The PDK used here is ASAP7 with modified .lib files: the timing, capacitance and power values were changed, while the .lef, .gds and wire RC files are unchanged. All results below are for the modified .lib, and differ from what the original PDK gives.

<file path="src/rtl/lsu_bram_ctrl.sv">
// lsu_bram_ctrl: load/store initiator between the memory stage and four
// byte-lane data BRAM banks (bank i holds byte i of every word).
//
// Ports:
//   CLK, RST                 clock, async active-high reset
//   REQ_VALID/READY          request handshake
//   REQ_WE, REQ_FUNCT3       store/load, RV32 size + signedness
//   REQ_ADDR, REQ_WDATA      byte address, LSB-aligned store data
//   RSP_VALID/READY          response handshake
//   RSP_RDATA, RSP_ERR       extended load data, illegal-funct3 flag
//   BANK_W_ADDR/R_ADDR       per-lane word addresses, packed lane-major
//   BANK_WE/RE               per-lane enables
//   BANK_DIN/DOUT            per-lane bytes; DOUT is registered (1-cycle)

// One lane: which request byte lands here, and at which word.
module lsu_bram_lane #(
  parameter int WA   = 6,
  parameter int LANE = 0
) (
  input  logic [1:0]    ofs,
  input  logic [WA-1:0] word,
  input  logic [2:0]    nbytes,
  input  logic [31:0]   wdata,
  output logic          used,
  output logic [WA-1:0] addr,
  output logic [7:0]    din
);
  logic [1:0] k;

  // k = (LANE - ofs) mod 4 is the request byte index mapped to this lane
  assign k    = 2'(LANE) - ofs;
  assign used = ({1'b0, k} < nbytes);
  // a used lane below the start offset holds bytes that spilled into the
  // next word; the WA-bit add wraps top-of-memory back to word 0
  assign addr = (used && (2'(LANE) < ofs)) ? word + WA'(1) : word;
  assign din  = wdata[8*k +: 8];
endmodule

module lsu_bram_ctrl #(
  parameter int ADDR_WIDTH = 8
) (
  input  logic                      CLK,
  input  logic                      RST,
  input  logic                      REQ_VALID,
  output logic                      REQ_READY,
  input  logic                      REQ_WE,
  input  logic [2:0]                REQ_FUNCT3,
  input  logic [ADDR_WIDTH-1:0]     REQ_ADDR,
  input  logic [31:0]               REQ_WDATA,
  output logic                      RSP_VALID,
  input  logic                      RSP_READY,
  output logic [31:0]               RSP_RDATA,
  output logic                      RSP_ERR,
  output logic [4*(ADDR_WIDTH-2)-1:0] BANK_W_ADDR,
  output logic [4*(ADDR_WIDTH-2)-1:0] BANK_R_ADDR,
  output logic [3:0]                BANK_WE,
  output logic [3:0]                BANK_RE,
  output logic [31:0]               BANK_DIN,
  input  logic [31:0]               BANK_DOUT
);
  localparam int WA = ADDR_WIDTH - 2;

  typedef enum logic [1:0] {IDLE, RESP, HOLD} state_t;
  state_t state, state_nxt;

  logic          accept, legal;
  logic [2:0]    nbytes;
  logic [1:0]    ofs;
  logic [WA-1:0] word;
  logic [3:0]    used;
  logic          capture;

  // registered request attributes for load formatting
  logic [1:0]  ofs_q, size_q;
  logic        sgn_q, load_q, err_q;
  logic [31:0] hold_data;
  logic        hold_err;

  logic [63:0] dbl;
  logic [31:0] rot, ext, fmt;

  assign ofs  = REQ_ADDR[1:0];
  assign word = REQ_ADDR[ADDR_WIDTH-1:2];

  always_comb begin
    nbytes = 3'd0;
    case (REQ_FUNCT3[1:0])
      2'b00:   nbytes = 3'd1;
      2'b01:   nbytes = 3'd2;
      2'b10:   nbytes = 3'd4;
      default: nbytes = 3'd0;
    endcase
  end

  // stores: SB/SH/SW only; loads additionally LBU/LHU
  assign legal = REQ_WE ? (REQ_FUNCT3[2] == 1'b0 && REQ_FUNCT3[1:0] != 2'b11)
                        : (REQ_FUNCT3[1:0] != 2'b11 &&
                           !(REQ_FUNCT3[2] && REQ_FUNCT3[1]));

  assign accept = REQ_VALID && REQ_READY;

  genvar l;
  generate
    for (l = 0; l < 4; l++) begin : g_lane
      logic [WA-1:0] addr;
      lsu_bram_lane #(.WA(WA), .LANE(l)) u_lane (
        .ofs    (ofs),
        .word   (word),
        .nbytes (nbytes),
        .wdata  (REQ_WDATA),
        .used   (used[l]),
        .addr   (addr),
        .din    (BANK_DIN[8*l +: 8])
      );
      assign BANK_W_ADDR[l*WA +: WA] = addr;
      assign BANK_R_ADDR[l*WA +: WA] = addr;
      assign BANK_WE[l] = accept && legal &&  REQ_WE && used[l];
      assign BANK_RE[l] = accept && legal && !REQ_WE && used[l];
    end
  endgenerate

  // rotate so that request byte 0 sits at bits [7:0]
  assign dbl = {BANK_DOUT, BANK_DOUT} >> (8 * ofs_q);
  assign rot = dbl[31:0];

  always_comb begin
    ext = rot;
    case (size_q)
      2'b00:   ext = sgn_q ? {{24{rot[7]}},  rot[7:0]}  : {24'd0, rot[7:0]};
      2'b01:   ext = sgn_q ? {{16{rot[15]}}, rot[15:0]} : {16'd0, rot[15:0]};
      default: ext = rot;
    endcase
  end

  assign fmt = (load_q && !err_q) ? ext : 32'd0;

  // RESP stalled: BANK_DOUT may be overwritten later, so freeze the result
  assign capture = (state == RESP) && !RSP_READY;

  always_ff @(posedge CLK or posedge RST) begin
    if (RST) begin
      state     <= IDLE;
      ofs_q     <= 2'd0;
      size_q    <= 2'd0;
      sgn_q     <= 1'b0;
      load_q    <= 1'b0;
      err_q     <= 1'b0;
      hold_data <= 32'd0;
      hold_err  <= 1'b0;
    end else begin
      state <= state_nxt;
      if (accept) begin
        ofs_q  <= ofs;
        size_q <= REQ_FUNCT3[1:0];
        sgn_q  <= !REQ_FUNCT3[2];
        load_q <= !REQ_WE;
        err_q  <= !legal;
      end
      if (capture) begin
        hold_data <= fmt;
        hold_err  <= err_q;
      end
    end
  end

  always_comb begin
    state_nxt = state;
    REQ_READY = 1'b0;
    RSP_VALID = 1'b0;
    RSP_RDATA = 32'd0;
    RSP_ERR   = 1'b0;
    case (state)
      IDLE: begin
        REQ_READY = !RST;
        if (REQ_VALID && !RST) state_nxt = RESP;
      end
      RESP: begin
        RSP_VALID = 1'b1;
        RSP_RDATA = fmt;
        RSP_ERR   = err_q;
        // a new accept here is safe: the consumer retires this response now
        REQ_READY = RSP_READY && !RST;
        if (RSP_READY) state_nxt = (REQ_VALID && !RST) ? RESP : IDLE;
        else           state_nxt = HOLD;
      end
      HOLD: begin
        RSP_VALID = 1'b1;
        RSP_RDATA = hold_data;
        RSP_ERR   = hold_err;
        if (RSP_READY) state_nxt = IDLE;
      end
      default: state_nxt = IDLE;
    endcase
    // outputs are quiet while reset is held
    if (RST) begin
      RSP_VALID = 1'b0;
      RSP_RDATA = 32'd0;
      RSP_ERR   = 1'b0;
    end
  end
endmodule
</file>
<file path="config.mk">
export PLATFORM = asap7
export DESIGN_NAME = lsu_bram_ctrl
export DESIGN_NICKNAME = d
export VERILOG_FILES = /design/src/rtl/lsu_bram_ctrl.sv
export SDC_FILE = /design/constraint.sdc
export NUM_CORES = 1
export LEC_CHECK = 0
export BUFFER_PORTS_ARGS = -buffer_cell BUFx2_ASAP7_75t_R
export CAP_MARGIN = 15
export CORE_MARGIN = 1.5
export CORE_UTILIZATION = 50
export CORNER = WC
export CTS_BUF_LIST = BUFx4_ASAP7_75t_R BUFx8_ASAP7_75t_R
export DETAILED_ROUTE_END_ITERATION = 7
export PLACE_DENSITY = 0.91
export SLEW_MARGIN = 10
export SYNTH_ARGS = -nofsm -noshare
export SYNTH_HDL_FRONTEND = slang
export SYNTH_SLANG_ARGS = --single-unit
export WC_NLDM_LIB_FILES = /design/modified/asap7sc7p5t_AO_RVT_SS_nldm_211120.lib /design/modified/asap7sc7p5t_INVBUF_RVT_SS_nldm_220122.lib /design/modified/asap7sc7p5t_OA_RVT_SS_nldm_211120.lib /design/modified/asap7sc7p5t_SIMPLE_RVT_SS_nldm_211120.lib /design/modified/asap7sc7p5t_SEQ_RVT_SS_nldm_220123.lib
</file>
<file path="constraint.sdc">
# times in ps, capacitances in fF
create_clock -name CLK -period 1670 [get_ports CLK]
set_input_delay 83.5 -clock CLK [delete_from_list [all_inputs] [get_ports CLK]]
set_output_delay 83.5 -clock CLK [all_outputs]
set_load 2 [all_outputs]
</file>
<file path="asap7_excerpts/config.mk">
# Some lines of asap7/config.mk
# A value set with ?= is a default, which the design's own settings replace.
export DONT_USE_CELLS          = *x1p*_ASAP7* *xp*_ASAP7*
export DONT_USE_CELLS          += SDF* ICG*
export MIN_ROUTING_LAYER       ?= M2
export MIN_CLK_ROUTING_LAYER   ?= M4
export MAX_ROUTING_LAYER       ?= M7
</file>
<file path="asap7_excerpts/tech.lef">
# Some lines of asap7/lef/asap7_tech_1x_201209.lef
LAYER M2
  TYPE ROUTING ;
  DIRECTION HORIZONTAL ;
  WIDTH 0.018 ;
  PITCH 0.045 0.036 ;
END M2
LAYER M3
  TYPE ROUTING ;
  DIRECTION VERTICAL ;
  PITCH 0.036 ;
  WIDTH 0.018 ;
END M3
LAYER M4
  TYPE ROUTING ;
  DIRECTION HORIZONTAL ;
  PITCH 0.048 ;
  WIDTH 0.024 ;
END M4
LAYER M5
  TYPE ROUTING ;
  DIRECTION VERTICAL ;
  PITCH 0.048 ;
  WIDTH 0.024 ;
END M5
LAYER M6
  TYPE ROUTING ;
  DIRECTION HORIZONTAL ;
  PITCH 0.064 ;
  WIDTH 0.032 ;
END M6
LAYER M7
  TYPE ROUTING ;
  DIRECTION VERTICAL ;
  PITCH 0.064 ;
  WIDTH 0.032 ;
  TYPE ROUTING ;
  DIRECTION VERTICAL ;
END M7
# Some lines of asap7/lef/asap7sc7p5t_28_R_1x_220121a.lef
SITE asap7sc7p5t
  CLASS CORE ;
  SIZE 0.054 BY 0.270 ;
END asap7sc7p5t
</file>
<file path="asap7_excerpts/setRC.tcl">
# Some lines of asap7/setRC.tcl
# Resistance in kohm and capacitance in fF, per um of wire. Final timing uses extracted values instead.
set_layer_rc -layer M2 -resistance 4.62311E-02 -capacitance 1.84542E-01
set_layer_rc -layer M3 -resistance 3.63251E-02 -capacitance 1.53955E-01
set_layer_rc -layer M4 -resistance 2.03083E-02 -capacitance 1.89434E-01
set_layer_rc -layer M5 -resistance 1.93005E-02 -capacitance 1.71593E-01
set_layer_rc -layer M6 -resistance 1.18619E-02 -capacitance 1.76146E-01
set_layer_rc -layer M7 -resistance 1.25311E-02 -capacitance 1.47030E-01
set_wire_rc -signal -resistance 3.23151E-02 -capacitance 1.73323E-01
set_wire_rc -clock -resistance 5.13971E-02 -capacitance 1.44549E-01
</file>
<file path="asap7_excerpts/modified/cells.lib">
/* modified .lib: these are not the original PDK's values */
/* Excerpt of the modified library that the flow read. Cells: for some kinds of gate, the type with
   the most instances after synthesis of the first run. It also covers part of the worst setup path
   after layout of the first run. Some of that path's arcs have their delay table, with only the
   index points near the path's slews and loads. Of an arc's conditions, only those that set its
   delay on the path are kept. The other tables are samples, cut to their first index points. Units
   and nominal conditions, the same in each file, are given once. Everything else is left out. */
/* /design/modified/asap7sc7p5t_AO_RVT_SS_nldm_211120.lib (modified) */
library (asap7sc7p5t_AO_RVT_SS_nldm_211120) {
  delay_model : table_lookup;
  capacitive_load_unit (1,ff);
  leakage_power_unit : "1pW";
  time_unit : "1ps";
  voltage_unit : "1V";
  input_threshold_pct_fall : 50;
  input_threshold_pct_rise : 50;
  nom_voltage : 0.63;
  output_threshold_pct_fall : 50;
  output_threshold_pct_rise : 50;
  slew_lower_threshold_pct_fall : 10;
  slew_lower_threshold_pct_rise : 10;
  slew_upper_threshold_pct_fall : 90;
  slew_upper_threshold_pct_rise : 90;
  lu_table_template (delay_template_7x7_x1) {
    variable_1 : input_net_transition;
    variable_2 : total_output_net_capacitance;
  }
  power_lut_template (power_template_7x7_x1) {
    variable_1 : input_transition_time;
    variable_2 : total_output_net_capacitance;
  }
  cell (AO21x1_ASAP7_75t_R) {
    area : 0.08748;
    leakage_power () {
      value : 1483.88;
    }
    pin (Y) {
      direction : output;
      function : "(A1 * A2) + (B)";
      max_capacitance : 46.08;
      internal_power () {
        related_pin : "B";
        when : "(!A1 * !A2)";
        rise_power (power_template_7x7_x1) {
          index_1 ("5, 10, 20");
          index_2 ("0.72, 1.44, 2.88");
          values ( \
            "0.144493, 0.149233, 0.152855", \
            "0.140307, 0.145231, 0.149196", \
            "0.132612, 0.136968, 0.141901" \
          );
        }
      }
    }
    pin (A1) {
      direction : input;
      capacitance : 0.725453;
    }
    pin (A2) {
      direction : input;
      capacitance : 0.744835;
    }
    pin (B) {
      direction : input;
      capacitance : 0.746089;
    }
  }
  cell (AOI211x1_ASAP7_75t_R) {
    area : 0.17496;
    pin (Y) {
      direction : output;
      function : "(!A1 * !B * !C) + (!A2 * !B * !C)";
      max_capacitance : 46.08;
      timing () {
        related_pin : "B";
        timing_sense : negative_unate;
        timing_type : combinational;
        when : "(!A1 * A2 * !C)";
        cell_rise (delay_template_7x7_x1) {
          index_1 ("20, 40");
          index_2 ("0.72, 1.44");
          values ( \
            "32.3591, 42.296", \
            "38.0162, 48.701" \
          );
        }
      }
    }
    pin (A1) {
      direction : input;
      capacitance : 1.07263;
    }
    pin (A2) {
      direction : input;
      capacitance : 1.18844;
    }
    pin (B) {
      direction : input;
      capacitance : 1.15636;
    }
    pin (C) {
      direction : input;
      capacitance : 1.27522;
    }
  }
}
/* /design/modified/asap7sc7p5t_INVBUF_RVT_SS_nldm_220122.lib (modified) */
library (asap7sc7p5t_INVBUF_RVT_SS_nldm_211120) {
  lu_table_template (delay_template_7x7_x1) {
    variable_1 : input_net_transition;
    variable_2 : total_output_net_capacitance;
  }
  cell (BUFx2_ASAP7_75t_R) {
    area : 0.0729;
    leakage_power () {
      value : 1810.46;
    }
    pin (Y) {
      direction : output;
      function : "A";
      max_capacitance : 92.16;
    }
    pin (A) {
      direction : input;
      capacitance : 0.51663;
    }
  }
  cell (BUFx3_ASAP7_75t_R) {
    area : 0.08748;
    pin (Y) {
      direction : output;
      function : "A";
      max_capacitance : 92.16;
      timing () {
        related_pin : "A";
        timing_sense : positive_unate;
        timing_type : combinational;
        cell_rise (delay_template_7x7_x1) {
          index_1 ("40, 80");
          index_2 ("23.04, 46.08");
          values ( \
            "114.484, 183.596", \
            "128.543, 197.632" \
          );
        }
      }
    }
    pin (A) {
      direction : input;
      capacitance : 0.599461;
    }
  }
  cell (INVx1_ASAP7_75t_R) {
    area : 0.04374;
    leakage_power () {
      value : 714.23;
    }
    pin (Y) {
      direction : output;
      function : "!A";
      max_capacitance : 46.08;
    }
    pin (A) {
      direction : input;
      capacitance : 0.856574;
    }
  }
  cell (INVx3_ASAP7_75t_R) {
    area : 0.0729;
    pin (Y) {
      direction : output;
      function : "!A";
      max_capacitance : 92.16;
      timing () {
        related_pin : "A";
        timing_sense : negative_unate;
        timing_type : combinational;
        cell_fall (delay_template_7x7_x1) {
          index_1 ("80, 160, 320");
          index_2 ("23.04, 46.08");
          values ( \
            "82.4937, 125.886", \
            "113.79, 162.424", \
            "156.985, 224.256" \
          );
        }
      }
    }
    pin (A) {
      direction : input;
      capacitance : 2.43041;
    }
  }
}
/* /design/modified/asap7sc7p5t_OA_RVT_SS_nldm_211120.lib (modified) */
library (asap7sc7p5t_OA_RVT_SS_nldm_211120) {
  lu_table_template (delay_template_7x7_x1) {
    variable_1 : input_net_transition;
    variable_2 : total_output_net_capacitance;
  }
  cell (OA211x2_ASAP7_75t_R) {
    area : 0.11664;
    pin (Y) {
      direction : output;
      function : "(A1 * B * C) + (A2 * B * C)";
      max_capacitance : 92.16;
      timing () {
        related_pin : "C";
        timing_sense : positive_unate;
        timing_type : combinational;
        when : "(A1 * A2 * B)";
        cell_fall (delay_template_7x7_x1) {
          index_1 ("80, 160, 320");
          index_2 ("1.44, 2.88, 5.76");
          values ( \
            "91.8366, 98.6941, 109.632", \
            "121.176, 128.576, 139.932", \
            "162.985, 171.296, 183.885" \
          );
        }
      }
      timing () {
        related_pin : "C";
        timing_sense : positive_unate;
        timing_type : combinational;
        when : "(A1 * !A2 * B)";
        cell_fall (delay_template_7x7_x1) {
          index_1 ("80, 160, 320");
          index_2 ("1.44, 2.88, 5.76, 11.52");
          values ( \
            "91.6323, 98.8121, 110.073, 128.547", \
            "121.075, 128.712, 140.471, 159.157", \
            "162.396, 171.094, 184.138, 204.137" \
          );
        }
      }
    }
    pin (A1) {
      direction : input;
      capacitance : 0.570173;
    }
    pin (A2) {
      direction : input;
      capacitance : 0.606568;
    }
    pin (B) {
      direction : input;
      capacitance : 0.459827;
    }
    pin (C) {
      direction : input;
      capacitance : 0.472697;
    }
  }
  cell (OA21x2_ASAP7_75t_R) {
    area : 0.10206;
    leakage_power () {
      value : 3269.34;
    }
    pin (Y) {
      direction : output;
      function : "(A1 * B) + (A2 * B)";
      max_capacitance : 92.16;
    }
    pin (A1) {
      direction : input;
      capacitance : 0.646386;
    }
    pin (A2) {
      direction : input;
      capacitance : 0.684084;
    }
    pin (B) {
      direction : input;
      capacitance : 0.669826;
    }
  }
}
/* /design/modified/asap7sc7p5t_SIMPLE_RVT_SS_nldm_211120.lib (modified) */
library (asap7sc7p5t_SIMPLE_RVT_SS_nldm_211120) {
  lu_table_template (delay_template_7x7_x1) {
    variable_1 : input_net_transition;
    variable_2 : total_output_net_capacitance;
  }
  power_lut_template (power_template_7x7_x1) {
    variable_1 : input_transition_time;
    variable_2 : total_output_net_capacitance;
  }
  cell (AND2x2_ASAP7_75t_R) {
    area : 0.08748;
    leakage_power () {
      value : 3048.92;
    }
    pin (Y) {
      direction : output;
      function : "(A * B)";
      max_capacitance : 92.16;
      timing () {
        related_pin : "A";
        timing_sense : positive_unate;
        timing_type : combinational;
        cell_rise (delay_template_7x7_x1) {
          index_1 ("5, 10, 20");
          index_2 ("1.44, 2.88, 5.76");
          values ( \
            "37.9643, 45.5766, 58.9841", \
            "39.8775, 47.486, 60.9029", \
            "43.392, 50.9768, 64.3895" \
          );
        }
      }
      internal_power () {
        related_pin : "B";
        rise_power (power_template_7x7_x1) {
          index_1 ("5, 10");
          index_2 ("1.44, 2.88, 5.76");
          values ( \
            "0.147179, 0.153592, 0.159287", \
            "0.145379, 0.151367, 0.157218" \
          );
        }
      }
    }
    pin (A) {
      direction : input;
      capacitance : 0.545945;
    }
    pin (B) {
      direction : input;
      capacitance : 0.598273;
    }
  }
  cell (NAND2x1_ASAP7_75t_R) {
    area : 0.08748;
    leakage_power () {
      value : 1397.26;
    }
    pin (Y) {
      direction : output;
      function : "(!A) + (!B)";
      max_capacitance : 46.08;
      timing () {
        related_pin : "A";
        timing_sense : negative_unate;
        timing_type : combinational;
        cell_rise (delay_template_7x7_x1) {
          index_1 ("5, 10, 20");
          index_2 ("0.72, 1.44, 2.88");
          values ( \
            "26.2674, 34.5964, 50.9035", \
            "29.1527, 37.5532, 53.928", \
            "35.3606, 43.7102, 60.0855" \
          );
        }
      }
    }
    pin (A) {
      direction : input;
      capacitance : 0.961895;
    }
    pin (B) {
      direction : input;
      capacitance : 0.961422;
    }
  }
  cell (NOR2x1_ASAP7_75t_R) {
    area : 0.08748;
    leakage_power () {
      value : 2096.42;
    }
    pin (Y) {
      direction : output;
      function : "(!A * !B)";
      max_capacitance : 46.08;
      timing () {
        related_pin : "A";
        timing_sense : negative_unate;
        timing_type : combinational;
        cell_rise (delay_template_7x7_x1) {
          index_1 ("5, 10");
          index_2 ("0.72, 1.44, 2.88");
          values ( \
            "23.2876, 31.0533, 46.4151", \
            "26.0133, 33.8365, 49.2615" \
          );
        }
      }
    }
    pin (A) {
      direction : input;
      capacitance : 0.911999;
    }
    pin (B) {
      direction : input;
      capacitance : 0.926984;
    }
  }
  cell (OR2x2_ASAP7_75t_R) {
    area : 0.08748;
    leakage_power () {
      value : 3356;
    }
    pin (Y) {
      direction : output;
      function : "(A) + (B)";
      max_capacitance : 92.16;
    }
    pin (A) {
      direction : input;
      capacitance : 0.572371;
    }
    pin (B) {
      direction : input;
      capacitance : 0.589053;
    }
  }
  cell (OR5x1_ASAP7_75t_R) {
    area : 0.11664;
    pin (Y) {
      direction : output;
      function : "(A) + (B) + (C) + (D) + (E)";
      max_capacitance : 46.08;
      timing () {
        related_pin : "D";
        timing_sense : positive_unate;
        timing_type : combinational;
        cell_fall (delay_template_7x7_x1) {
          index_1 ("40, 80, 160");
          index_2 ("5.76, 11.52, 23.04");
          values ( \
            "122.347, 156.038, 218.313", \
            "128.482, 162.235, 224.482", \
            "138.083, 172.388, 234.861" \
          );
        }
      }
    }
    pin (A) {
      direction : input;
      capacitance : 0.5845;
    }
    pin (B) {
      direction : input;
      capacitance : 0.526034;
    }
    pin (C) {
      direction : input;
      capacitance : 0.524165;
    }
    pin (D) {
      direction : input;
      capacitance : 0.525714;
    }
    pin (E) {
      direction : input;
      capacitance : 0.570721;
    }
  }
  cell (TIEHIx1_ASAP7_75t_R) {
    area : 0.04374;
    leakage_power () {
      value : 1.5235;
    }
    pin (H) {
      direction : output;
      function : "1";
    }
  }
  cell (XOR2x2_ASAP7_75t_R) {
    area : 0.16038;
    leakage_power () {
      value : 5233.53;
    }
    pin (Y) {
      direction : output;
      function : "(A * !B) + (!A * B)";
      max_capacitance : 92.16;
      timing () {
        related_pin : "A";
        timing_sense : positive_unate;
        timing_type : combinational;
        when : "!B";
        cell_rise (delay_template_7x7_x1) {
          index_1 ("5, 10");
          index_2 ("1.44, 2.88, 5.76");
          values ( \
            "36.6082, 43.3746, 55.0331", \
            "38.2224, 44.9743, 56.6246" \
          );
        }
      }
    }
    pin (A) {
      direction : input;
      capacitance : 1.04212;
    }
    pin (B) {
      direction : input;
      capacitance : 1.10842;
    }
  }
}
/* /design/modified/asap7sc7p5t_SEQ_RVT_SS_nldm_220123.lib (modified) */
library (asap7sc7p5t_SEQ_RVT_SS_nldm_220123) {
  lu_table_template (delay_template_7x7) {
    variable_1 : input_net_transition;
    variable_2 : total_output_net_capacitance;
  }
  power_lut_template (passive_power_template_7x1) {
    variable_1 : input_transition_time;
  }
  cell (DFFASRHQNx1_ASAP7_75t_R) {
    area : 0.37908;
    leakage_power () {
      value : 7928.69;
    }
    pin (QN) {
      direction : output;
      function : "IQN";
      max_capacitance : 46.08;
      timing () {
        related_pin : "CLK";
        timing_sense : non_unate;
        timing_type : rising_edge;
        cell_rise (delay_template_7x7) {
          index_1 ("40, 80");
          index_2 ("0.72, 1.44, 2.88");
          values ( \
            "165.278, 180.568, 205.905", \
            "185.768, 201.058, 226.401" \
          );
        }
      }
    }
    pin (CLK) {
      direction : input;
      capacitance : 0.520778;
      internal_power () {
        when : "(!D * !RESETN * !SETN * !QN)";
        rise_power (passive_power_template_7x1) {
          index_1 ("5, 10, 20");
          values ( \
            "0.26109, 0.259156, 0.256093" \
          );
        }
      }
    }
    pin (D) {
      direction : input;
      capacitance : 0.633373;
    }
    pin (RESETN) {
      direction : input;
      capacitance : 0.84483;
    }
    pin (SETN) {
      direction : input;
      capacitance : 1.23169;
    }
    ff (IQN,IQNN) {
      clear : "!SETN";
      clocked_on : "CLK";
      next_state : "!D";
      preset : "!RESETN";
    }
  }
}
</file>
# results with the modified .lib
=== After elaboration in Yosys (flattened, before gate mapping) ===
Cells that the tools add are included.

* Bits in registers: 42
* Bits of input ports: 80
* Output and inout bits: 123
* Word-level logic and storage cells: 89

* $add $sub $neg: 5
* $lt $le $gt $ge: 7
* Eq/ne operators: 8
* Shift-type cells: 5
* Multiplexer cells: 21
* Bitwise logic cells: 1
* Reduce and logical (&&, ||, !) cells: 34

{| class="wikitable"
|+ Operators with widths
! operator !! number
|-
| $mux 32 || 4
|-
| $pmux 32 s2 || 2
|-
| $shiftx 32x6->8 || 4
|-
| $shr 64x5->32 || 1
|-
| $logic_and 1x1->1 || 22
|-
| $mux 6 || 3
|-
| $lt 2x3->1 || 4
|-
| $pmux 3 s3 || 1
|-
| $logic_not 1->1 || 7
|-
| $add 6x1->6 const B || 1
|-
| $eq 2x1->1 const B || 3
|-
| $logic_not 2->1 || 3
|-
| $mux 2 || 3
|-
| $ne 2x2->1 const B || 3
|-
| $pmux 2 s3 || 1
|-
| $mux 1 || 5
|-
| $eq 2x2->1 const B || 2
|-
| $lt 1x2->1 const A || 2
|-
| $pmux 1 s2 || 2
|-
| $sub 1x2->2 const A || 2
|-
| $sub 2x2->2 const A || 2
|-
| $lt 2x2->1 const A || 1
|-
| $reduce_and 2->1 || 1
|-
| $reduce_or 2->1 || 1
|-
| $not 1->1 || 1
|}

=== Logic depth before layout (Yosys ltp) ===
Gate-level depths: netlist of the first run.

* Depth after elaboration: 7
* Gate-level depth with buffers: 8
* Gate-level depth less buffers: 6

=== Hierarchy ===
From an unflattened synthesis of the first run, not the netlist that was laid out.

* Cells, all modules: 727
* Area, all modules: 81.852 um^2

{| class="wikitable"
|+ Modules (own cells, without submodules)
! module !! times used !! cells an instance !! area an instance (um^2) !! sequential area each (um^2)
|-
| lsu_bram_ctrl || 1 || 417 || 52.955 || 15.921
|-
| lsu_bram_lane at g_lane[1].u_lane || 1 || 79 || 7.465 || 0.000
|-
| lsu_bram_lane at g_lane[0].u_lane || 1 || 81 || 7.363 || 0.000
|-
| lsu_bram_lane at g_lane[2].u_lane || 1 || 79 || 7.188 || 0.000
|-
| lsu_bram_lane at g_lane[3].u_lane || 1 || 71 || 6.882 || 0.000
|}

=== Least setup slack after synthesis of the first run ===
No wires, ideal clock.

* Path kind: register to output
* Start point: register state[1]
* End point: output RSP_RDATA[24]
* Arrival: 646.7 ps
* Required time: 1586.5 ps
* Slack: 939.8 ps
* Cell stages (with the launch flop): 8
* Buffers on the path: 3
* Cells stage by stage: DFFASRHQNx1 -> INVx2 -> OR4x1 -> BUFx6f -> BUFx4f -> BUFx3 -> OAI21x1 -> OA211x2

* Longest elaborated chain between the ends: 3
* Elaborated cells between the ends (all ways): 4
* Classes of those cells: eq/ne: 2; mux: 2

{| class="wikitable"
|+ Ends and longest elaborated chain
! item !! line !! source
|-
| start: declaration || 64 || <nowiki>state_t state, state_nxt;</nowiki>
|-
| start signal: assignment || 151 || <nowiki>state <= state_nxt;</nowiki>
|-
| $eq 2x2->1 or $eq 2x1->1 (tied branches) || 172 || <nowiki>case (state)</nowiki>
|-
| $pmux 32 s2 * || 172 ||
|-
| $mux 32 * || 195 || <nowiki>if (RST) begin</nowiki>
|-
| end: declaration || 52 || <nowiki>output logic [31:0] RSP_RDATA,</nowiki>
|}

Mark *: on every way between the ends. The rest lies on a longest branch, timed or not.

=== Worst setup path after layout of the first run ===
* Start point: register ofs_q[0]
* End point: output RSP_RDATA[15]

* Longest elaborated chain between the ends: 6
* Elaborated cells between the ends (all ways): 7
* Classes of those cells: shift: 1; mux: 6

{| class="wikitable"
|+ Ends and longest elaborated chain
! item !! line !! source
|-
| start: declaration || 74 || <nowiki>logic [1:0] ofs_q, size_q;</nowiki>
|-
| start signal: assignment || 153 || <nowiki>ofs_q <= ofs;</nowiki>
|-
| $shr 64x5->32 * || 123 || <nowiki>assign dbl = {BANK_DOUT, BANK_DOUT} >> (8 * ofs_q);</nowiki>
|-
| $mux 32, on equally long branches || 130, 129 ||
|-
| $pmux 32 s2 * || 128 || <nowiki>case (size_q)</nowiki>
|-
| $mux 32 * || 135 || <nowiki>assign fmt = (load_q && !err_q) ? ext : 32'd0;</nowiki>
|-
| $pmux 32 s2 * || 172 ||
|-
| $mux 32 * || 195 ||
|}

Marked as above.

=== Cells and area after synthesis of the first run, for the excerpt's cell types ===
{| class="wikitable"
|+ Cells by type
! library cell !! number !! total area (um^2)
|-
| AND2x2 || 72 || 6.299
|-
| BUFx2 || 71 || 5.176
|-
| AO21x1 || 65 || 5.686
|-
| INVx1 || 48 || 2.100
|-
| OA21x2 || 46 || 4.695
|-
| OA211x2 || 45 || 5.249
|-
| DFFASRHQNx1 || 42 || 15.921
|-
| NAND2x1 || 30 || 2.624
|-
| XOR2x2 || 14 || 2.245
|-
| AOI211x1 || 13 || 2.274
|-
| NOR2x1 || 11 || 0.962
|-
| OR2x2 || 11 || 0.962
|-
| BUFx3 || 8 || 0.700
|-
| OR5x1 || 1 || 0.117
|-
| TIEHIx1 || 1 || 0.044
|-
| types not in the excerpt (21) || 158 || 19.800
|-
| all cells || 636 || 74.854
|}

=== Slew, load and delay along the final worst setup path of the first run ===
Extracted parasitics: loads include the wires, and delays are computed at the effective capacitance, not at the whole load.

* Path kind: register to output
* Clock arrival at the launching flip-flop: 120.9 ps

{| class="wikitable"
|+ Arc by arc
! library cell !! pins !! edges !! wire delay to the input (ps) !! slew at the input (ps) !! fanout !! output load (fF) !! cell delay (ps)
|-
| DFFASRHQNx1 || CLK->QN || rise->rise || 0.0 || 57.3 || 1 || 0.63 || 172.3
|-
| BUFx3 || A->Y || rise->rise || 0.0 || 52.4 || 43 || 32.06 || 144.0
|-
| INVx3 || A->Y || rise->fall || 1.4 || 233.0 || 42 || 38.37 || 167.3
|-
| OA211x2 || C->Y || fall->fall || 2.0 || 222.9 || 4 || 3.32 || 147.2
|-
| OR5x1 || D->Y || fall->fall || 0.1 || 44.9 || 9 || 6.31 || 125.8
|-
| OA211x2 || C->Y || fall->fall || 0.7 || 94.5 || 1 || 1.31 || 96.5
|-
| AOI211x1 || B->Y || fall->rise || 0.1 || 27.0 || 1 || 1.36 || 43.3
|-
| BUFx2 || A->Y || rise->rise || 0.2 || 98.3 || 1 || 2.30 || 74.7
|}

* Arrival: 1096.9 ps
* Required time: 1586.5 ps
* Slack: 489.6 ps

# results with the modified .lib
==> results.yml, run 1 <==
run_status:
  outcome: "completed"
detailed_routing:
  wl_um: 1930
  drc: 0
  dr.first_iter.drc_count: 211
  detail-route-antenna-nets: 0
  vias_per_cell: 7.37
  first_pass_iters: 4
  wl_per_cell_um: 2.13
  vias: 6676
timing:
  fmax_ghz: 0.847
  rsz0062_at_grt: "false"
  slew_violations: 0
  clock_skew_ps: 9.10
  finalHoldViolCount: 0
  tns_ps: 0
  setup_violations: 0
  fin_crit_ps: 1180
  relSlewSlack_pct: 14.3
  worstMarginPinSlew_ps: 274
  period_share_pct: 70.7
worst_setup_path:
  worstSetupStartpointType: "register"
  reg2regPathDepth: 6
  cp_data_required_time_ps: 1587
  cp.arrival_ps: 1097
  end_kind: "output pin"
  cp_max_fo: 43
  crit_type: "register to output pin"
synthesis:
  ys_types: 36
  synth_seq_cells: 42
  synth-adder-area-share_pct: 0
  synth_top_area_share_pct: 21.3
  synth_ff_type: "DFFASRHQNx1"
  yosysSeqAreaShare_pct: 21.3
  synth_compound_area_share_pct: 42.6
  netlist_instances: 636
  synth-simple-area-share_pct: 19.9
  yosysWarnings: 1
  synthXorXnorAreaFrac_pct: 3.86
  netlist_top_cells_area: "DFFASRHQNx1, AND2x2, AO21x1"
  async_flop_share_pct: 100
  syn_area_um2: 74.9
  synth.most_common_cell: "AND2x2"
  synth_area_per_cell_um2: 0.118
  synth_top_cells_by_count: "AND2x2, BUFx2, AO21x1, INVx1, OA21x2"
  synth_comb_area_leader: "compound AO/OA/AOI/OAI gates"
  yosys.area.top_type: "DFFASRHQNx1"
global_routing:
  grt.busiest_layer: "M2"
  grt_usage_pct: 9.91
  grt_max_degree: 44
  grt_overflow: 0
  grtUsagem2_pct: 20.0
  grt_pass1_wl_um: 3000
  use_m4_pct: 4.79
  use_m3_pct: 19.9
  grt_pass1_vias: 6084
clocking:
  path_clk_slew_ps: 57
  clkLatencyLatePin_ps: 123
  clockBufferDepth: 2
  cts-root-buf: "BUFx4"
  ctsHtreeMaxLevel: 2
  cts_tree: "done"
  clkSinkCount: 42
  cts_buffers: 5
hold_path:
  whs_path_depth: 2
  hold_class: "input pin to register"
finish:
  design_area_um2: 89.2
  final_util_pct: 61.5
  syn2layout_area_growth_pct: 19.2
  nNetsFinal: 897
  diodes: 0
  drive_gt1_share_pct: 53.1
floorplanning:
  ioPinCount: 203
  die_w_um: 15.2
  num_rows: 44
  dieArea_um2: 232
  die_h_um: 15.2
  initial_core_util_pct: 51.6
  core_um2: 145
placement:
  place_area_um2: 88.0
  place_congestion: 0.592
  io_buffers: 202
  dp_hpwl_um: 1590
pwr:
  p_per_area_nw_per_um2: 1420
  vdd_drop_max_uv: 515
  p_leak_nw: 1250
job:
  maxCapViolCount: 0
stage by stage:
| stage | power, mW | hold WS, ps | worst slack, ps | instances |
|---|---|---|---|---|
| after floorplan | 0.100 | 88.3 | 940 | 677 |
| after global placement | 0.111 | 147 | 668 | 891 |
| after detailed placement | 0.112 | 148 | 659 | 893 |
| after CTS | 0.126 | 11.4 | 502 | 903 |
| after global routing | 0.131 | 10.4 | 456 | 906 |
| final | 0.127 | 13.0 | 490 | 906 |
routing by layer:
metal | vias up | routed length [um]
M6 | 0 | 0
M3 | 537 | 915
M7 | - | 0
M5 | 0 | 144
M2 | 3447 | 590
M1 | 2542 | -
M4 | 150 | 283
layout make-up:
cell class	count	area (um2)
timing repair buffer	219	16.1
fill	776	55.8
tie	42	1.84
sequential	42	15.9
multi-input combinational	455	49.6
clock inverter	2	0.146
tap	88	2.57
inverter	52	2.39
clock buffer	6	0.612
registers in the layout, summed over array words and instances, names as in the netlist:
| signal | cells |
|---|---|
| load_q | 1 |
| hold_data | 32 |
| ofs_q | 2 |
| sgn_q | 1 |
| state | 2 |
| err_q | 1 |
| size_q | 2 |
| hold_err | 1 |
logic make-up after synthesis:
family          after synthesis
compound gates              274
flops                        42
xor+xnor                     18
other cells                   1
buf+inv                     138
simple gates                163
cell usage in the layout, fill, tap and decap left out, types with 14 or more instances in the layout:
cell type    count
AND2x2          72
AO21x1          65
AO221x1         16
AO22x1          14
AOI21x1         21
BUFx2          210
DFFASRHQNx1     42
INVx1           46
NAND2x1         30
OA211x2         45
OA21x2          46
OAI21x1         21
OAI22x1         24
TIEHIx1         42
XOR2x2          14
where the power goes:
part / switching, mW / internal [mW]
Sequential: 0.00494 / 0.0300
Clock: 0.00911 / 0.00578
Combinational: 0.0372 / 0.0384
what timing repair did:
action,CTS,global route
setup buffers,0,0
hold buffers,2,0
resized for setup,0,0
hold endpoints to repair,2,0
critical path: stages (launching register included):
cell         delay, ps
DFFASRHQNx1        172
BUFx3              144
INVx3              167
OA211x2            147
OR5x1              126
OA211x2             97
AOI211x1            43
BUFx2               75
path summary, 6_finish.rpt:
kind,startpoint,endpoint,slack [ps]
min,REQ_FUNCT3[1],size_q[1],13
min in group asynchronous,RST,hold_data[28],40
max reg2reg,ofs_q[0],hold_data[8],734
min reg2reg,hold_data[5],hold_data[5],155
max in group asynchronous,RST,hold_data[1],1338
max,ofs_q[0],RSP_RDATA[15],490
(Power assumes the default switching activity.)
==> run 2: changes to the inputs <==
==> constraint.sdc (replaced) <==
# times in ps, capacitances in fF
create_clock -name CLK -period 1230 [get_ports CLK]
set_input_delay 61.5 -clock CLK [delete_from_list [all_inputs] [get_ports CLK]]
set_output_delay 61.5 -clock CLK [all_outputs]
set_load 2 [all_outputs]
# results with the modified .lib
==> results.yml, run 2 (same netlist as run 1, synthesis figures left out) <==
run_status:
  outcome: "completed"
finish:
  largest_reg_flops: 32
  diodes: 0
  syn2layout_area_growth_pct: 19.2
  regArea_um2: 15.9
  nFillCells: 749
  final_common_cell: "BUFx2"
  drive_gt1_share_pct: 53.1
  nNetsFinal: 898
  top_register: "hold_data"
  multi_input_area_um2: 49.6
  final_cell_mix: "BUFx2, AND2x2, AO21x1"
global_routing:
  grt_overflow: 0
  grt_pass1_vias: 6037
  grt.busiest_layer: "M2"
  grt_usage_pct: 9.91
  grt_pass1_wl_um: 3000
  use_m3_pct: 19.5
  use_m4_pct: 4.81
  grtUsagem2_pct: 20.1
  grt_max_degree: 43
clocking:
  clockBufferDepth: 2
  cts_tree: "done"
  cts_resized: 0
  clkSinkCount: 42
  clkLatencyLatePin_ps: 123
  ctsHtreeMaxLevel: 2
  cts_hold_buf: 4
  cts_setup_buffers: 0
  cts-root-buf: "BUFx4"
  cts_buffers: 5
  path_clk_slew_ps: 60
worst_setup_path:
  cp-startpoint: "state[1]"
  cp_data_required_time_ps: 1169
  cp.arrival_ps: 999
  worstSetupStartpointType: "register"
  regToRegEndpoint: "hold_data[20]"
  rr_startpoint: "state[1]"
  end_kind: "output pin"
  crit_end: "RSP_RDATA[7]"
  crit_type: "register to output pin"
  cp_max_fo: 16
  reg2regPathDepth: 5
  worst-r2r-setup-slack_ps: 326
placement:
  place_congestion: 0.599
  io_buffers: 202
  dp_hpwl_um: 1610
timing:
  rsz0062_at_grt: "false"
  fmax_ghz: 0.943
  worstMarginPinSlew_ps: 275
  tns_ps: 0
  relSlewSlack_pct: 14.2
  fin_crit_ps: 1061
  clock_skew_ps: 7.15
  setup_violations: 0
  slew_violations: 0
  period_share_pct: 86.2
  finalHoldViolCount: 0
floorplanning:
  die_w_um: 15.2
  num_rows: 44
  core_um2: 145
  ioPinCount: 203
  dieArea_um2: 232
  die_h_um: 15.2
  initial_core_util_pct: 51.6
hold_path:
  hold_class: "input pin to register"
pwr:
  power.total_mw: 0.171
  p_per_area_nw_per_um2: 1910
  vdd_drop_max_uv: 688
  p_leak_nw: 1250
detailed_routing:
  m4_length_um: 296
  dr_wl_m3_um: 919
  wl_um: 1950
  wl_m2_um: 585
  vias_per_cell: 7.42
  vias: 6730
  detail-route-antenna-nets: 0
  wl_per_cell_um: 2.15
  dr.first_iter.drc_count: 221
  first_pass_iters: 4
  drc: 0
job:
  maxCapViolCount: 0
[run 2: final cells by class]
cell class | count | area share [%]
inverters | 52 | 2.68
well taps | 88 | 2.88
flip-flops and latches | 42 | 17.8
tie cells | 42 | 2.06
multi-input cells | 455 | 55.6
clock buffers | 5 | 0.572
repair buffers | 220 | 18.1
clock inverters | 3 | 0.212
[run 2: critical path: stages (launching register included)]
cell         delay (ps)
DFFASRHQNx1         276
INVx2                58
OR4x1               129
BUFx2               202
OA33x2              104
NOR2x1               31
BUFx2                75
[run 2: report_power, final]
group,switching [mW],leakage [nW],internal [mW]
clock,0.0125,10.4,0.00683
sequential,0.00686,175,0.0407
combinational,0.0506,1060,0.0519
total,0.0699,1250,0.0994
[run 2: worst min path at each step]
stage,start,to,slack [ps],cells past startpoint
finish,RSP_READY,hold_data[0],6,2
global route,REQ_FUNCT3[0],size_q[0],2,3
CTS,REQ_ADDR[1],ofs_q[1],6,2
detailed placement,REQ_FUNCT3[0],size_q[0],125,2
global placement,REQ_FUNCT3[0],size_q[0],123,2
floorplan,REQ_FUNCT3[0],size_q[0],66,1
[run 2: routing by layer]
| layer | vias up | share of wire, % |
|---|---|---|
| M1 | 2544 | - |
| M2 | 3433 | 30 |
| M3 | 590 | 47 |
| M4 | 163 | 15 |
| M5 | 0 | 7.8 |
| M6 | 0 | 0 |
| M7 | - | 0 |
[run 2: metrics by stage]
stage	utilization, %	area, um2	hold slack, ps	setup WS (ps)	cells
floorplan	-	76.6	66.3	510	677
global placement	60.6	87.9	123	342	891
detailed placement	60.6	87.9	125	336	891
CTS	61.3	88.9	5.51	174	903
global route	61.5	89.2	2.27	140	907
finish	61.5	89.2	5.97	169	907
==> run 3: changes to the inputs <==
--- a/config.mk
+++ b/config.mk
@@ -5,6 +5,7 @@
 export SDC_FILE = /design/constraint.sdc
 export NUM_CORES = 1
 export LEC_CHECK = 0
+export ABC_AREA = 1
 export BUFFER_PORTS_ARGS = -buffer_cell BUFx2_ASAP7_75t_R
 export CAP_MARGIN = 15
 export CORE_MARGIN = 1.5
@@ -13,6 +14,7 @@
 export CTS_BUF_LIST = BUFx4_ASAP7_75t_R BUFx8_ASAP7_75t_R
 export DETAILED_ROUTE_END_ITERATION = 7
 export PLACE_DENSITY = 0.91
+export REMOVE_ABC_BUFFERS = 1
 export SLEW_MARGIN = 10
 export SYNTH_ARGS = -nofsm -noshare
 export SYNTH_HDL_FRONTEND = slang
# results with the modified .lib
==> results.yml, run 3 <==
clocking:
  cts_hold_buf: 4
  cts_resized: 0
  cts-root-buf: "BUFx4"
  clockBufferDepth: 2
  clkSinkCount: 42
  ctsHtreeMaxLevel: 2
  cts_setup_buffers: 0
  cts_tree: "done"
  clkLatencyLatePin_ps: 123
  cts_buffers: 5
  path_clk_slew_ps: 53
timing:
  clock_skew_ps: 8.30
  holdWs_ps: 12.9
  fmax_ghz: 0.857
  setup_violations: 0
  finalHoldViolCount: 0
  rsz0062_at_grt: "false"
  period_share_pct: 94.8
  relSlewSlack_pct: 16.3
  slew_violations: 0
  worstMarginPinSlew_ps: 268
  fin_crit_ps: 1166
  tns_ps: 0
synthesis:
  syn_area_um2: 76.9
  yosysSeqAreaShare_pct: 20.7
  synth_area_per_cell_um2: 0.110
  synth_ff_type: "DFFASRHQNx1"
  synth_top_area_share_pct: 20.7
  synth_top_cells_by_count: "AND2x2, AO21x1, BUFx2, OAI21x1, OA21x2"
  async_flop_share_pct: 100
  ys_types: 31
  synth_seq_cells: 42
  netlist_top_cells_area: "DFFASRHQNx1, OAI21x1, AND2x2"
  synth.most_common_cell: "AND2x2"
  yosys.area.top_type: "DFFASRHQNx1"
  yosysWarnings: 1
  netlist_instances: 702
detailed_routing:
  dr.first_iter.drc_count: 189
  vias_per_cell: 7.04
  first_pass_iters: 4
  detail-route-antenna-nets: 0
  wl_per_cell_um: 2.18
  wl_um: 2130
  vias: 6876
  drc: 0
finish:
  final_common_cell: "BUFx2"
  syn2layout_area_growth_pct: 18.5
  top_register: "hold_data"
  final_cell_mix: "BUFx2, AND2x2, AO21x1"
  drive_gt1_share_pct: 47.4
  final_cells: 977
  diodes: 0
  largest_reg_flops: 32
  nNetsFinal: 966
  nFillCells: 777
global_routing:
  grt_pass1_wl_um: 3310
  grt_overflow: 0
  grt_usage_pct: 10.6
  grt_pass1_vias: 6405
  grt_max_degree: 54
worst_setup_path:
  cp_slowest_cell: "DFFASRHQNx1"
  cp_data_required_time_ps: 1169
  crit_type: "register to output pin"
  critPathTopFamily: "simple AND/OR/NAND/NOR gates"
  crit_buf_inv: 3
  cp_max_fo: 18
  cp_common_cell: "BUFx2"
  end_kind: "output pin"
  cp.arrival_ps: 1105
  cpPeakStageDelay_ps: 210
  worstSetupStartpointType: "register"
  crit_path_cell_trace: "INVx2, NOR2x2, AND3x1, BUFx2, OAI21x1, AOI21x1, BUFx2"
placement:
  io_buffers: 202
  dpl.cell_count: 964
  dp_hpwl_um: 1720
  place_congestion: 0.625
pwr:
  power.total_mw: 0.168
  p_leak_nw: 1300
  p_per_area_nw_per_um2: 1840
  vdd_drop_max_uv: 590
floorplanning:
  initial_core_util_pct: 51.2
  die_w_um: 15.4
  core_um2: 150
  num_rows: 45
  ioPinCount: 203
  die_h_um: 15.4
  dieArea_um2: 237
run_status:
  outcome: "completed"
hold_path:
  hold_class: "input pin to register"
job:
  maxCapViolCount: 0
[run 3: cell count changes in the layout (fill, tap and decap cells not counted), sizes merged, moves of 13 or more]
cell | before | now
OAI21 | 21 | 68
OA211 | 45 | 1
OR3 | 11 | 39
AND3 | 12 | 35
OR2 | 11 | 33
AO221 | 16 | 0
NAND2 | 33 | 49
OAI22 | 24 | 10
AOI211 | 13 | 0
[run 3: logic make-up (layout without fill, tap and decap cells)]
kind of cell	after synthesis	count (layout)	synth area share, %
buffers and inverters	138	282	12.6
AO/OA/AOI/OAI	254	254	35.3
flip-flops	42	42	20.7
XOR/XNOR	9	9	1.88
other	1	42	0.0569
AND/OR/NAND/NOR	258	258	29.5
[run 3: layer usage]
metal,global-route usage (%),vias up,routed length [um]
M4,9.35,63,482
M6,0,0,0
M3,19.6,581,941
M7,0,-,0
M5,1.90,0,46
M2,21.1,3588,662
M1,-,2644,-
[run 3: where the power goes]
group | leakage (nW) | internal [mW] | switching (mW)
Sequential | 167 | 0.0395 | 0.00443
Combinational | 1120 | 0.0496 | 0.0543
Clock | 10.6 | 0.00735 | 0.0114
[run 3: worst reg2reg max path: stages (launching register included)]
cell and delay (ps):
DFFASRHQNx1 210, INVx2 63, NOR2x2 137, AND3x1 200, BUFx2 191, OAI21x1 80, OAI22x1 38
[run 3: cell type report]
class | instances | area [um2] | share of cell area [%]
Multi-Input combinational cell | 521 | 51.3 | 56.3
Timing Repair Buffer | 221 | 16.2 | 17.8
Sequential cell | 42 | 15.9 | 17.5
Tap cell | 90 | 2.62 | 2.88
Inverter | 53 | 2.54 | 2.78
Tie cell | 42 | 1.84 | 2.02
Clock buffer | 6 | 0.612 | 0.672
Clock inverter | 2 | 0.102 | 0.112
[run 3: through the flow]
step	worst slack, ps	instance area [um2]	util, %
final	63.7	91.1	60.6
after global routing	22.1	91.1	60.6
after CTS	65.4	91.0	60.6
after detailed placement	222	90.0	59.9
after global placement	236	90.0	59.9
after floorplan	-260	71.5	-
[run 3: worst paths after layout]
kind | start | endpoint | slack, ps | depth (start not counted)
hold / removal | REQ_FUNCT3[1] | size_q[1] | 13 | 3
max in group asynchronous | RST | err_q | 963 | 4
hold reg to reg | hold_data[11] | hold_data[11] | 157 | 1
min in group asynchronous | RST | hold_data[27] | 26 | 3
setup reg to reg | state[1] | hold_data[9] | 255 | 6
setup / recovery | state[1] | RSP_RDATA[27] | 64 | 7
